$ cat config.mk
export PLATFORM = asap7
export DESIGN_NAME = door_direction_detector_flat
export DESIGN_NICKNAME = d
export VERILOG_FILES = /design/src/rtl/door_direction_detector_if.sv /design/src/rtl/door_direction_detector.sv /design/src/flat_wrapper.sv
export SDC_FILE = /design/constraint.sdc
export NUM_CORES = 1
export LEC_CHECK = 0
export BUFFER_PORTS_ARGS = -buffer_cell BUFx2_ASAP7_75t_R
export CAP_MARGIN = 20
export CORE_ASPECT_RATIO = 0.9
export CORE_MARGIN = 2
export CORE_UTILIZATION = 54
export CORNER = TC
export DETAILED_ROUTE_END_ITERATION = 7
export PLACE_DENSITY = 0.76
export SYNTH_ARGS = -nofsm -noshare
export SYNTH_HDL_FRONTEND = slang
export SYNTH_SLANG_ARGS = --single-unit
$ cat constraint.sdc
# times in ps, capacitances in fF
create_clock -name clk -period 420 [get_ports clk]
set_input_delay 63 -clock clk [delete_from_list [all_inputs] [get_ports clk]]
set_output_delay 63 -clock clk [all_outputs]
set_load 2 [all_outputs]
$ cat src/rtl/door_direction_detector_if.sv
// Doorway sensor/pulse bundle: raw beam inputs in, passage pulses and occupancy out.
// The detector takes the master modport and drives the outputs; consumers use slave.
interface door_direction_detector_if #(
  parameter int CNT_W = 4
);
  logic             beam_out;
  logic             beam_in;
  logic             entering;
  logic             leaving;
  logic             fault;
  logic [CNT_W-1:0] count;
  logic             occupied;

  modport master (
    input  beam_out, beam_in,
    output entering, leaving, fault, count, occupied
  );

  modport slave (
    output beam_out, beam_in,
    input  entering, leaving, fault, count, occupied
  );
endinterface

$ cat src/rtl/door_direction_detector.sv
// Two-beam doorway direction detector: sync + debounce per beam, order-checking FSM
// with dwell timeout, and a saturating occupancy counter driven by the passage pulses.
module door_direction_detector #(
  parameter int DEBOUNCE = 4,
  parameter int TIMEOUT  = 1000,
  parameter int CNT_W    = 4
) (
  input  logic                       clk,
  input  logic                       rst,
  door_direction_detector_if.master  dif
);
  localparam int DB_W = $clog2(DEBOUNCE + 1);
  localparam int TO_W = $clog2(TIMEOUT + 1);

  typedef enum logic [3:0] {
    S_IDLE, S_E1, S_E2, S_E3, S_L1, S_L2, S_L3, S_ABORT, S_FAULT
  } state_t;

  logic [1:0] raw;
  logic [1:0] filt;  // bit 1 = outer beam, bit 0 = inner beam

  assign raw = {dif.beam_out, dif.beam_in};

  genvar gi;
  generate
    for (gi = 0; gi < 2; gi++) begin : g_beam
      logic            sync1_q, sync2_q, filt_q, filt_d;
      logic [DB_W-1:0] db_cnt_q, db_cnt_d;

      always_comb begin
        filt_d   = filt_q;
        db_cnt_d = '0;
        if (sync2_q != filt_q) begin
          if (db_cnt_q == DB_W'(DEBOUNCE - 1)) filt_d = sync2_q;
          else                                 db_cnt_d = db_cnt_q + 1'b1;
        end
      end

      always_ff @(posedge clk or posedge rst) begin
        if (rst) begin
          sync1_q  <= 1'b0;
          sync2_q  <= 1'b0;
          filt_q   <= 1'b0;
          db_cnt_q <= '0;
        end else begin
          sync1_q  <= raw[gi];
          sync2_q  <= sync1_q;
          filt_q   <= filt_d;
          db_cnt_q <= db_cnt_d;
        end
      end

      assign filt[gi] = filt_q;
    end
  endgenerate

  state_t           state_q, state_d;
  logic [TO_W-1:0]  dwell_q, dwell_d;
  logic             entering_q, entering_d;
  logic             leaving_q, leaving_d;
  logic             fault_q, fault_d;
  logic [CNT_W-1:0] count_q, count_d;

  always_comb begin
    state_d    = state_q;
    entering_d = 1'b0;
    leaving_d  = 1'b0;
    case (state_q)
      S_IDLE: case (filt)
        2'b10:   state_d = S_E1;
        2'b01:   state_d = S_L1;
        2'b11:   state_d = S_ABORT;
        default: state_d = S_IDLE;
      endcase
      S_E1: case (filt)
        2'b10:   state_d = S_E1;
        2'b11:   state_d = S_E2;
        2'b00:   state_d = S_IDLE;
        default: state_d = S_ABORT;
      endcase
      S_E2: case (filt)
        2'b11:   state_d = S_E2;
        2'b01:   state_d = S_E3;
        2'b10:   state_d = S_E1;
        default: state_d = S_IDLE;
      endcase
      S_E3: case (filt)
        2'b01:   state_d = S_E3;
        2'b11:   state_d = S_E2;
        2'b00: begin
          state_d    = S_IDLE;
          entering_d = 1'b1;
        end
        default: state_d = S_ABORT;
      endcase
      S_L1: case (filt)
        2'b01:   state_d = S_L1;
        2'b11:   state_d = S_L2;
        2'b00:   state_d = S_IDLE;
        default: state_d = S_ABORT;
      endcase
      S_L2: case (filt)
        2'b11:   state_d = S_L2;
        2'b10:   state_d = S_L3;
        2'b01:   state_d = S_L1;
        default: state_d = S_IDLE;
      endcase
      S_L3: case (filt)
        2'b10:   state_d = S_L3;
        2'b11:   state_d = S_L2;
        2'b00: begin
          state_d   = S_IDLE;
          leaving_d = 1'b1;
        end
        default: state_d = S_ABORT;
      endcase
      S_ABORT, S_FAULT: state_d = (filt == 2'b00) ? S_IDLE : state_q;
      default:          state_d = S_IDLE;
    endcase

    // A real transition always wins over the timeout on the same edge.
    dwell_d = '0;
    if (state_d == state_q && state_q != S_IDLE && state_q != S_FAULT) begin
      if (dwell_q == TO_W'(TIMEOUT - 1)) state_d = S_FAULT;
      else                               dwell_d = dwell_q + 1'b1;
    end
    fault_d = (state_d == S_FAULT);

    count_d = count_q;
    if (entering_q && count_q != '1)       count_d = count_q + 1'b1;
    else if (leaving_q && count_q != '0)   count_d = count_q - 1'b1;
  end

  always_ff @(posedge clk or posedge rst) begin
    if (rst) begin
      state_q    <= S_IDLE;
      dwell_q    <= '0;
      entering_q <= 1'b0;
      leaving_q  <= 1'b0;
      fault_q    <= 1'b0;
      count_q    <= '0;
    end else begin
      state_q    <= state_d;
      dwell_q    <= dwell_d;
      entering_q <= entering_d;
      leaving_q  <= leaving_d;
      fault_q    <= fault_d;
      count_q    <= count_d;
    end
  end

  assign dif.entering = entering_q;
  assign dif.leaving  = leaving_q;
  assign dif.fault    = fault_q;
  assign dif.count    = count_q;
  assign dif.occupied = (count_q != '0);
endmodule
$ cat src/flat_wrapper.sv
// flat-port wrapper written by rule: the top's interface ports become plain ports
module door_direction_detector_flat 
#(
  parameter int DEBOUNCE = 4,
  parameter int TIMEOUT  = 1000,
  parameter int CNT_W    = 4
)
  (clk, rst, dif_beam_out, dif_beam_in, dif_entering, dif_leaving, dif_fault, dif_count, dif_occupied);
  door_direction_detector_if #(.CNT_W(CNT_W)) dif_i ();
  input  logic clk;
  input  logic rst;
  input wire logic [$bits(dif_i.beam_out)-1:0] dif_beam_out;
  input wire logic [$bits(dif_i.beam_in)-1:0] dif_beam_in;
  output wire logic [$bits(dif_i.entering)-1:0] dif_entering;
  output wire logic [$bits(dif_i.leaving)-1:0] dif_leaving;
  output wire logic [$bits(dif_i.fault)-1:0] dif_fault;
  output wire logic [$bits(dif_i.count)-1:0] dif_count;
  output wire logic [$bits(dif_i.occupied)-1:0] dif_occupied;
  assign dif_i.beam_out = dif_beam_out;
  assign dif_i.beam_in = dif_beam_in;
  assign dif_entering = dif_i.entering;
  assign dif_leaving = dif_i.leaving;
  assign dif_fault = dif_i.fault;
  assign dif_count = dif_i.count;
  assign dif_occupied = dif_i.occupied;
  door_direction_detector #(.DEBOUNCE(DEBOUNCE), .TIMEOUT(TIMEOUT), .CNT_W(CNT_W)) u_core (.clk(clk), .rst(rst), .dif(dif_i));
endmodule
==> results of run 1 <==
metrics by stage:
step                      worst slack (ps)  area (µm²)
after CTS                             97.8        27.6
after global routing                  90.1        27.6
final                                 98.2        27.6
after detailed placement               102        26.9
after floorplan                        125        25.5
after global placement                 120        26.9
layer usage:
layer | up-vias | part of all wire, %
M2 | 833 | 38
M4 | 14 | 7.3
M1 | 561 | -
M6 | 0 | 0
M5 | 0 | 3.3
M7 | - | 0
M3 | 74 | 52
cell usage after synthesis (all sizes together):
cell type / number
OAI21: 5
AOI21: 2
NOR2: 6
DFFASRHQN: 32
OR3: 11
OA22: 1
OR2: 3
AOI221: 1
INV: 21
OA211: 5
BUF: 7
FA: 2
OR4: 1
AO21: 6
XNOR2: 2
AND4: 4
TIEHI: 1
AOI211: 3
AOI22: 1
OA21: 12
AND2: 7
AND3: 9
XOR2: 8
NAND2: 5
layout make-up:
type / instances / area [µm²] / area share [%]
tie cells: 32 / 1.40 / 5.07
inverters: 21 / 0.919 / 3.33
clock inverters: 2 / 0.160 / 0.581
clock buffers: 6 / 0.569 / 2.06
repair buffers: 11 / 0.802 / 2.91
well taps: 44 / 1.28 / 4.65
multi-input cells: 94 / 10.3 / 37.4
flip-flops and latches: 32 / 12.1 / 44.0
state kept, by name (all words and copies together), names as in the netlist:
| name | count |
|---|---|
| u_core.dif.fault | 1 |
| u_core.g_beam.sync1_q | 2 |
| u_core.g_beam.sync2_q | 2 |
| u_core.dif.count | 4 |
| u_core.dwell_q | 10 |
| u_core.g_beam.filt_q | 2 |
| u_core.state_q | 3 |
| u_core.g_beam.db_cnt_q | 6 |
| u_core.dif.leaving | 1 |
| u_core.dif.entering | 1 |
kinds of logic after synthesis:
| family | share of synthesized area [%] |
|---|---|
| buffers and inverters | 6.88 |
| other | 0.181 |
| DFF | 50.2 |
| AOI/OAI and AO/OA | 17.3 |
| adders and majority gates | 1.69 |
| and+or+nand+nor | 17.1 |
| xor gates and xnor gates | 6.64 |
worst min path at each step:
stage,from,endpoint,cells after the start
final,dif_beam_out,u_core.g_beam[1].sync1_q,1
after global routing,dif_beam_out,u_core.g_beam[1].sync1_q,1
after CTS,dif_beam_out,u_core.g_beam[1].sync1_q,1
after detailed placement,u_core.g_beam[1].sync1_q,u_core.g_beam[1].sync2_q,1
after global placement,u_core.g_beam[0].sync1_q,u_core.g_beam[0].sync2_q,1
after floorplan,u_core.g_beam[0].sync1_q,u_core.g_beam[0].sync2_q,1
power groups by stage:
| stage | logic (µW) | clock network [µW] | registers [µW] |
|---|---|---|---|
| 2_1_floorplan | 165 | 0 | 115 |
| 3_3_place_gp | 151 | 0 | 134 |
| 3_5_place_dp | 154 | 0 | 135 |
| 4_1_cts | 155 | 57.5 | 133 |
| 5_1_grt | 162 | 60.7 | 135 |
| 6_report | 155 | 56.3 | 133 |
==> results by group, run 1 <==
Power
  – Seq pwr share: between 30% and 40%
  – Switching pwr: 141 µW
  – VDD IR max: approximately 0.0032 V
  – Power per Cell Area: 12500 nW/µm²
  – P_int: 203 µW
  – Leak Pwr: around 0.017 µW
  – Combinational Power Share: between 40 and 50%
  – Sw Share: between 40% and 50%
  – Clock power frac: ~16%
  – Overall Power: ~340 µW

Critical path
  – CP arrival: 361 ps
  – FF-to-FF path depth: 7
  – Worst flop-to-flop path endpoint: u_core.dif.count[2]
  – Critical path startpoint category: flip-flop
  – Crit-path max FO: 5
  – Crit path cell chain: OR4x1, NAND2x1, FAx1, INVx1, FAx1, NAND2x1, OA21x2
  – Reg-to-Reg Start: u_core.dif.count[3]
  – Crit. End Element: flip-flop
  – CP peak stage delay: 78 ps
  – Worst path depth: 7
  – CP Data Required Time: 460 ps
  – Buf/Inv on CP: 1
  – Kind of critical path: reg -> reg
  – Reg2Reg Setup Slack: approximately 98 ps
  – CP endpoint: u_core.dif.count[2]
  – Slowest CP cell: DFFASRHQNx1
  – Family with the most delay on the worst path: simple AND/OR/NAND/NOR gates
  – Worst setup startpoint: u_core.dif.count[3]

Final layout
  – Diode count: 0
  – Fraction of layout cells with a size suffix above 1: between 30% and 40%
  – Layout Cells excl Fill: about 240
  – Layout Utilization: ~67%
  – Nets: just over 200
  – Area grow syn2layout: 14.2%
  – Most frequent cells in the layout: 32 x DFFASRHQNx1, 32 x TIEHIx1, 21 x INVx1
  – FILL cells: about 210

Detailed routing
  – Routed Antenna Nets: 0
  – Vias/cell: around 6.1
  – # DRC: 0
  – Initial DRC Count: just under 60
  – DR WL M4: 27 µm
  – DR WL M3: 190 µm
  – WL per Instance: around 1.5 µm
  – Via count: approximately 1500
  – TritonRoute pass-1 iters: 3
  – Post-Route WL: around 370 µm
  – WL M2: 138 µm

Clock tree
  – TritonCTS buffer count: 5
  – H-tree depth: 2
  – CTS tree: done
  – Clk buf depth: 2
  – Clock Latency Late Sink: slightly above 50 ps
  – Clock root cell: BUFx2
  – Post CTS Setup Buffer Count: 0
  – Clk slew on worst S/H paths: ~32 ps
  – CTS hold repair buffers: 0
  – Resize count post-CTS: 0
  – Clk sinks: 32

GRT
  – Grt peak-use layer: M2
  – Total gr overflow: 0
  – M4 track demand over resource: 1.71%
  – Vias in the first global route: about 1400
  – Largest net degree at the start of global routing: 33
  – Total track usage: between 4 and 5%
  – First-pass GRT wire length: between 600 and 700 µm
  – GRT M2 Usage: about 9%
  – Routing usage on M3: ~8.2%

Logic synthesis
  – Ys Warns: 1
  – Top cell type's share of synthesized area: about half
  – Gate Count Post-Synth: 155
  – Post-synthesis sequential area ratio: 50.2%
  – Synth cell types: 30
  – Mapped cell area: approximately 24 µm²
  – Synth top area cells: DFFASRHQNx1 50%, XOR2x2 5.3%, OA21x2 5.1%
  – Synthesized area per cell: 0.156 µm²
  – #FFs+latches synth: 32
  – Cell accounting for the most synthesized area: DFFASRHQNx1

Timing
  – Final Skew: 4.43 ps
  – Tmin final: between 300 and 400 ps
  – TNS Setup: 0 ps
  – Setup violators final: 0
  – Fin. Hold Viols: 0
  – Max_slew headroom: roughly a fifth
  – Slew at the pin closest to its max-slew limit: roughly 260 ps
  – Slew Viols, Final: 0
  – Fmax: around 3.1 GHz
  – Tcrit/Tclk final: between 70 and 80%
  – Worst hold slack: about 6.4 ps
  – RSZ-0062 raised after global routing: no

Placed design
  – Placed insts: ~230
  – PortBufs: 11
  – Hpwl dp: 271 µm
  – Routability cong.: between 0.5 and 0.6

Floorplan
  – Die width: between 10 and 15 µm
  – Core ar.: between 40 and 50 µm²
  – DIE AREA: 114 µm²
  – Die height: ~10 µm
  – Rows: 22
  – I/O pins: 12
  – Initial Util: around three fifths

Run
  – Max-Cap Viols: 0

Worst hold path
  – Min-delay worst type: in -> reg

Status
  – Outcome: completed
(Power assumes the default switching activity.)
==> inputs of run 2 (changes only) <==
==> constraint.sdc (replaced) <==
# times in ps, capacitances in fF
create_clock -name clk -period 310 [get_ports clk]
set_input_delay 46.5 -clock clk [delete_from_list [all_inputs] [get_ports clk]]
set_output_delay 46.5 -clock clk [all_outputs]
set_load 2 [all_outputs]
==> run 2 against run 1 <==
Effect of this change: non-clock buffer count rose by 8; global-route usage rose by 0.24 points; combinational power rose by 46%; total power rose by 38%; sequential cell count did not move; maximum frequency rose by 13%; worst setup slack got worse by 74 ps; sequential power rose by 29%.
==> results by group, run 2 (synthesized netlist as in run 1, its figures left out) <==
Clock tree
  – Clk slew on worst S/H paths: ~32 ps
  – TritonCTS buffer count: 5
  – Clock Latency Late Sink: 53 ps
  – H-tree depth: 2
  – Clk buf depth: 2
  – Resize count post-CTS: 0
  – Clk sinks: 32
  – Clock root cell: BUFx2
  – CTS tree: done

GRT
  – Routing usage on M3: 8.70%
  – Vias in the first global route: 1454
  – Total track usage: 4.40%
  – Largest net degree at the start of global routing: 18
  – Grt peak-use layer: M2
  – GRT M2 Usage: a little under a tenth
  – M4 track demand over resource: under 10%
  – First-pass GRT wire length: 667 µm
  – Total gr overflow: 0

Timing
  – Slew at the pin closest to its max-slew limit: 143 ps
  – Final Skew: 4.37 ps
  – Worst hold slack: 6.81 ps
  – Tmin final: about 290 ps
  – RSZ-0062 raised after global routing: no
  – Fmax: around 3.5 GHz
  – TNS Setup: 0 ps
  – Tcrit/Tclk final: between 90 and 100%
  – Setup violators final: 0
  – Fin. Hold Viols: 0
  – Max_slew headroom: between 50% and 60%
  – Slew Viols, Final: 0

Critical path
  – Crit. End Element: flip-flop
  – Kind of critical path: reg -> reg
  – Crit-path max FO: 4
  – Worst setup startpoint: u_core.dif.count[0]
  – Worst flop-to-flop path endpoint: u_core.dif.count[2]
  – CP arrival: roughly 320 ps
  – Reg2Reg Setup Slack: ~25 ps
  – Critical path startpoint category: flip-flop
  – CP Data Required Time: 350 ps
  – FF-to-FF path depth: 7
  – Reg-to-Reg Start: u_core.dif.count[0]
  – CP endpoint: u_core.dif.count[2]

Final layout
  – Max reg flops: 10
  – Diode count: 0
  – Biggest register: u_core.dwell_q
  – Fraction of layout cells with a size suffix above 1: 33.0%
  – Multi-input combinational cell area: 10.3 µm²
  – Register Area: approximately 12 µm²
  – FILL cells: approximately 220
  – Nets: 211
  – Area grow syn2layout: 17.0%
  – Most frequent cells in the layout: 32 x DFFASRHQNx1, 32 x TIEHIx1, 21 x INVx1

Floorplan
  – I/O pins: 12
  – Initial Util: roughly three fifths
  – Die width: 11.1 µm
  – DIE AREA: ~110 µm²
  – Die height: 10.3 µm
  – Core ar.: 41.4 µm²
  – Rows: 22

Detailed routing
  – WL per Instance: 1.53 µm
  – Post-Route WL: about 380 µm
  – Via count: 1529
  – Vias/cell: 6.12
  – Initial DRC Count: 38
  – Routed Antenna Nets: 0
  – # DRC: 0
  – TritonRoute pass-1 iters: 4

Status
  – Outcome: completed

Power
  – Leak Pwr: 0.0181 µW
  – Overall Power: between 400 and 500 µW
  – VDD IR max: approximately 0.0044 V
  – Power per Cell Area: between 15000 and 20000 nW/µm²

Run
  – Max-Cap Viols: 0

Worst hold path
  – Hold path depth: 2
  – Min-delay worst type: in -> reg

Placed design
  – Hpwl dp: roughly 280 µm
  – Routability cong.: between 0.6 and 0.7
  – PortBufs: 11
## run 2: timing repair
| action | 4_1_cts | 5_1_grt |
|---|---|---|
| hold endpoints to repair | 2 | 0 |
| setup buffers | 0 | 0 |
| endpoints found under the setup margin | 0 | 0 |
| hold buffers | 2 | 0 |
## run 2: layout make-up
class | count | share of cell area (%)
clock buffers | 6 | 2.01
clock inverters | 2 | 0.568
inverters | 21 | 3.25
multi-input cells | 94 | 36.5
flip-flops and latches | 32 | 42.9
well taps | 44 | 4.54
tie cells | 32 | 4.95
repair buffers | 19 | 5.21
## run 2: worst min-delay path by stage
stage / from / end
2_1_floorplan: dif_beam_in / u_core.g_beam[0].sync1_q
3_3_place_gp: u_core.g_beam[1].sync1_q / u_core.g_beam[1].sync2_q
3_5_place_dp: u_core.g_beam[1].sync1_q / u_core.g_beam[1].sync2_q
4_1_cts: dif_beam_out / u_core.g_beam[1].sync1_q
5_1_grt: dif_beam_in / u_core.g_beam[0].sync1_q
6_report: dif_beam_in / u_core.g_beam[0].sync1_q
## run 2: power breakdown
part	switching, µW	internal, µW
sequential	37.5	133
clock	44.5	32.7
combinational	111	117
total	193	283
## run 2: critical path: stages (launching register included)
cell and delay [ps]:
DFFASRHQNx1 77, OR4x1 45, NAND2x1 20, FAx1 21, INVx1 18, FAx1 48, NAND2x1 20, OA21x2 24
## run 2: metrics by stage
| stage | util (%) | instance area (µm²) | cells | setup WS (ps) |
|---|---|---|---|---|
| after floorplan | - | 25.5 | 186 | 14.6 |
| after global placement | 66.2 | 27.4 | 240 | 38.4 |
| after detailed placement | 66.2 | 27.4 | 240 | 29.6 |
| after CTS | 68.3 | 28.3 | 250 | 26.3 |
| after global routing | 68.3 | 28.3 | 250 | 10.4 |
| final | 68.3 | 28.3 | 250 | 24.7 |
## run 2: layer usage
layer  part of all wire [%]  wire (µm)
M7                        0          0
M6                        0          0
M5                      3.4         13
M4                      7.3         28
M3                       52        200
M2                       37        140
==> inputs of run 3 (changes only) <==
--- a/config.mk
+++ b/config.mk
@@ -13,6 +13,7 @@
 export CORNER = TC
 export DETAILED_ROUTE_END_ITERATION = 7
 export PLACE_DENSITY = 0.76
+export SETUP_SLACK_MARGIN = 30.0
 export SYNTH_ARGS = -nofsm -noshare
 export SYNTH_HDL_FRONTEND = slang
 export SYNTH_SLANG_ARGS = --single-unit
==> constraint.sdc (replaced) <==
# times in ps, capacitances in fF
create_clock -name clk -period 310 [get_ports clk]
set_input_delay 46.5 -clock clk [delete_from_list [all_inputs] [get_ports clk]]
set_output_delay 46.5 -clock clk [all_outputs]
set_load 10 [all_outputs]
==> run 3 against run 2 <==
Effect of this change: sequential power down 8%; largest power group unchanged; total power is 13% higher; sequential cell count stayed put; non-clock buffer count grew 9; maximum frequency increased by 4.0%; largest cell class unchanged.
==> results by group, run 3 (synthesized netlist as in run 1, its figures left out) <==
Floorplan
  – Initial Util: between 50% and 60%
  – DIE AREA: between 100 and 150 µm²
  – Die width: 11.1 µm
  – Rows: 22
  – Core ar.: roughly 41 µm²
  – Die height: a little over 10 µm
  – I/O pins: 12

Critical path
  – Kind of critical path: reg -> reg
  – Reg-to-Reg Start: u_core.dif.count[0]
  – Critical path startpoint category: flip-flop
  – CP Data Required Time: 349 ps
  – CP arrival: between 300 and 400 ps
  – Crit-path max FO: 2
  – Crit. End Element: flip-flop
  – FF-to-FF path depth: 7
  – Worst setup startpoint: u_core.dif.count[0]

Placed design
  – PortBufs: 11
  – Hpwl dp: approximately 290 µm
  – Cell Area, Placed: around 28 µm²
  – Routability cong.: slightly below 0.6
  – Place WS: about 15 ps

Timing
  – RSZ-0062 raised after global routing: yes
  – TNS Setup: 0 ps
  – Tmin final: 274 ps
  – Slew Viols, Final: 0
  – Setup violators final: 0
  – Fin. Hold Viols: 0
  – Post-route setup slack: ~36 ps
  – Max_slew headroom: between 60 and 70%
  – Tcrit/Tclk final: roughly 90%
  – Fmax: around 3.6 GHz
  – Slew at the pin closest to its max-slew limit: approximately 97 ps
  – Worst hold slack: ~9.5 ps
  – Final Skew: 5.63 ps

Power
  – Power per Cell Area: roughly 18000 nW/µm²
  – VDD IR max: ~0.006 V
  – Leak Pwr: 0.0196 µW

GRT
  – First-pass GRT wire length: 670 µm
  – Largest net degree at the start of global routing: 33
  – Total track usage: between 4 and 5%
  – Total gr overflow: 0
  – Vias in the first global route: between 1000 and 1500

Final layout
  – Diode count: 0
  – Post-route cell area: about 29 µm²
  – Most frequent cells in the layout: 32 x DFFASRHQNx1, 32 x TIEHIx1, 18 x INVx1, 18 x BUFx2, 15 x BUFx3
  – Biggest register: u_core.dwell_q
  – Fraction of layout cells with a size suffix above 1: 37.7%
  – Max reg flops: 10
  – FILL cells: 230
  – Area grow syn2layout: 20.9%
  – Layout Utilization: 70.6%
  – Nets: 220

Run
  – Max-Cap Viols: 0

Detailed routing
  – Routed Antenna Nets: 0
  – Post-Route WL: around 400 µm
  – Via count: 1574
  – # DRC: 0
  – Initial DRC Count: 31
  – Vias/cell: a little over 6
  – WL per Instance: about 1.5 µm
  – TritonRoute pass-1 iters: 4

Clock tree
  – Clock root cell: BUFx2
  – TritonCTS buffer count: 5
  – H-tree depth: 2
  – Clk slew on worst S/H paths: roughly 32 ps
  – Clock Latency Late Sink: roughly 51 ps
  – Clk sinks: 32
  – Clk buf depth: 2
  – CTS tree: done

Worst hold path
  – HP Start: dif_beam_out
  – Hold path depth: 2
  – Min-delay worst type: in -> reg

Status
  – Outcome: completed
==> run 3: worst paths after layout <==
path	slack [ps]	to
min in group asynchronous	24	u_core.dif.entering
min reg2reg	47	u_core.g_beam[1].sync2_q
min	9	u_core.g_beam[1].sync1_q
max reg2reg	36	u_core.dif.count[2]
max in group asynchronous	254	u_core.dwell_q[2]
max	36	u_core.dif.count[2]
==> run 3: stage by stage <==
stage,total power [µW],std cells
floorplan,412,186
global placement,434,241
detailed placement,441,241
CTS,520,254
global route,558,259
finish,538,259
==> run 3: where the power goes <==
| part | leakage, µW | internal (µW) | switching [µW] | total (µW) |
|---|---|---|---|---|
| logic | 0.0137 | 141 | 164 | 305 |
| clock network | 0.000793 | 34.3 | 40.5 | 74.8 |
| registers | 0.00506 | 133 | 25.1 | 158 |
| total | 0.0196 | 308 | 230 | 538 |
==> run 3: area by class of cell <==
type | count | area [µm²] | share of cell area (%)
Inverter | 21 | 0.977 | 3.34
Timing Repair Buffer | 28 | 2.33 | 7.98
Sequential cell | 32 | 12.1 | 41.5
Clock buffer | 7 | 0.642 | 2.20
Clock inverter | 1 | 0.0729 | 0.250
Multi-Input combinational cell | 94 | 10.4 | 35.5
Tie cell | 32 | 1.40 | 4.79
Tap cell | 44 | 1.28 | 4.39
==> run 3: timing repair <==
action	CTS	global route
gates resized for setup	0	3
pin swaps	2	1
hold buffers	2	0
setup buffers	3	5
setup endpoints to repair	2	9
hold endpoints to repair	2	0
==> run 3: per-layer routing <==
metal / wire length (µm) / track usage (%) / vias up
M4: 31 / 1.85 / 7
M5: 6 / 1.06 / 0
M2: 150 / 9.34 / 895
M3: 211 / 9.02 / 77
M1: - / - / 595
M6: 0 / 0 / 0
M7: 0 / 0 / -
==> run 3: critical path, cell delays in order, from the launching register on <==
cell	delay [ps]
DFFASRHQNx1	68
OR4x1	48
NAND2x2	18
FAx1	20
INVx1	17
FAx1	50
NAND2x1	17
OA21x2	23
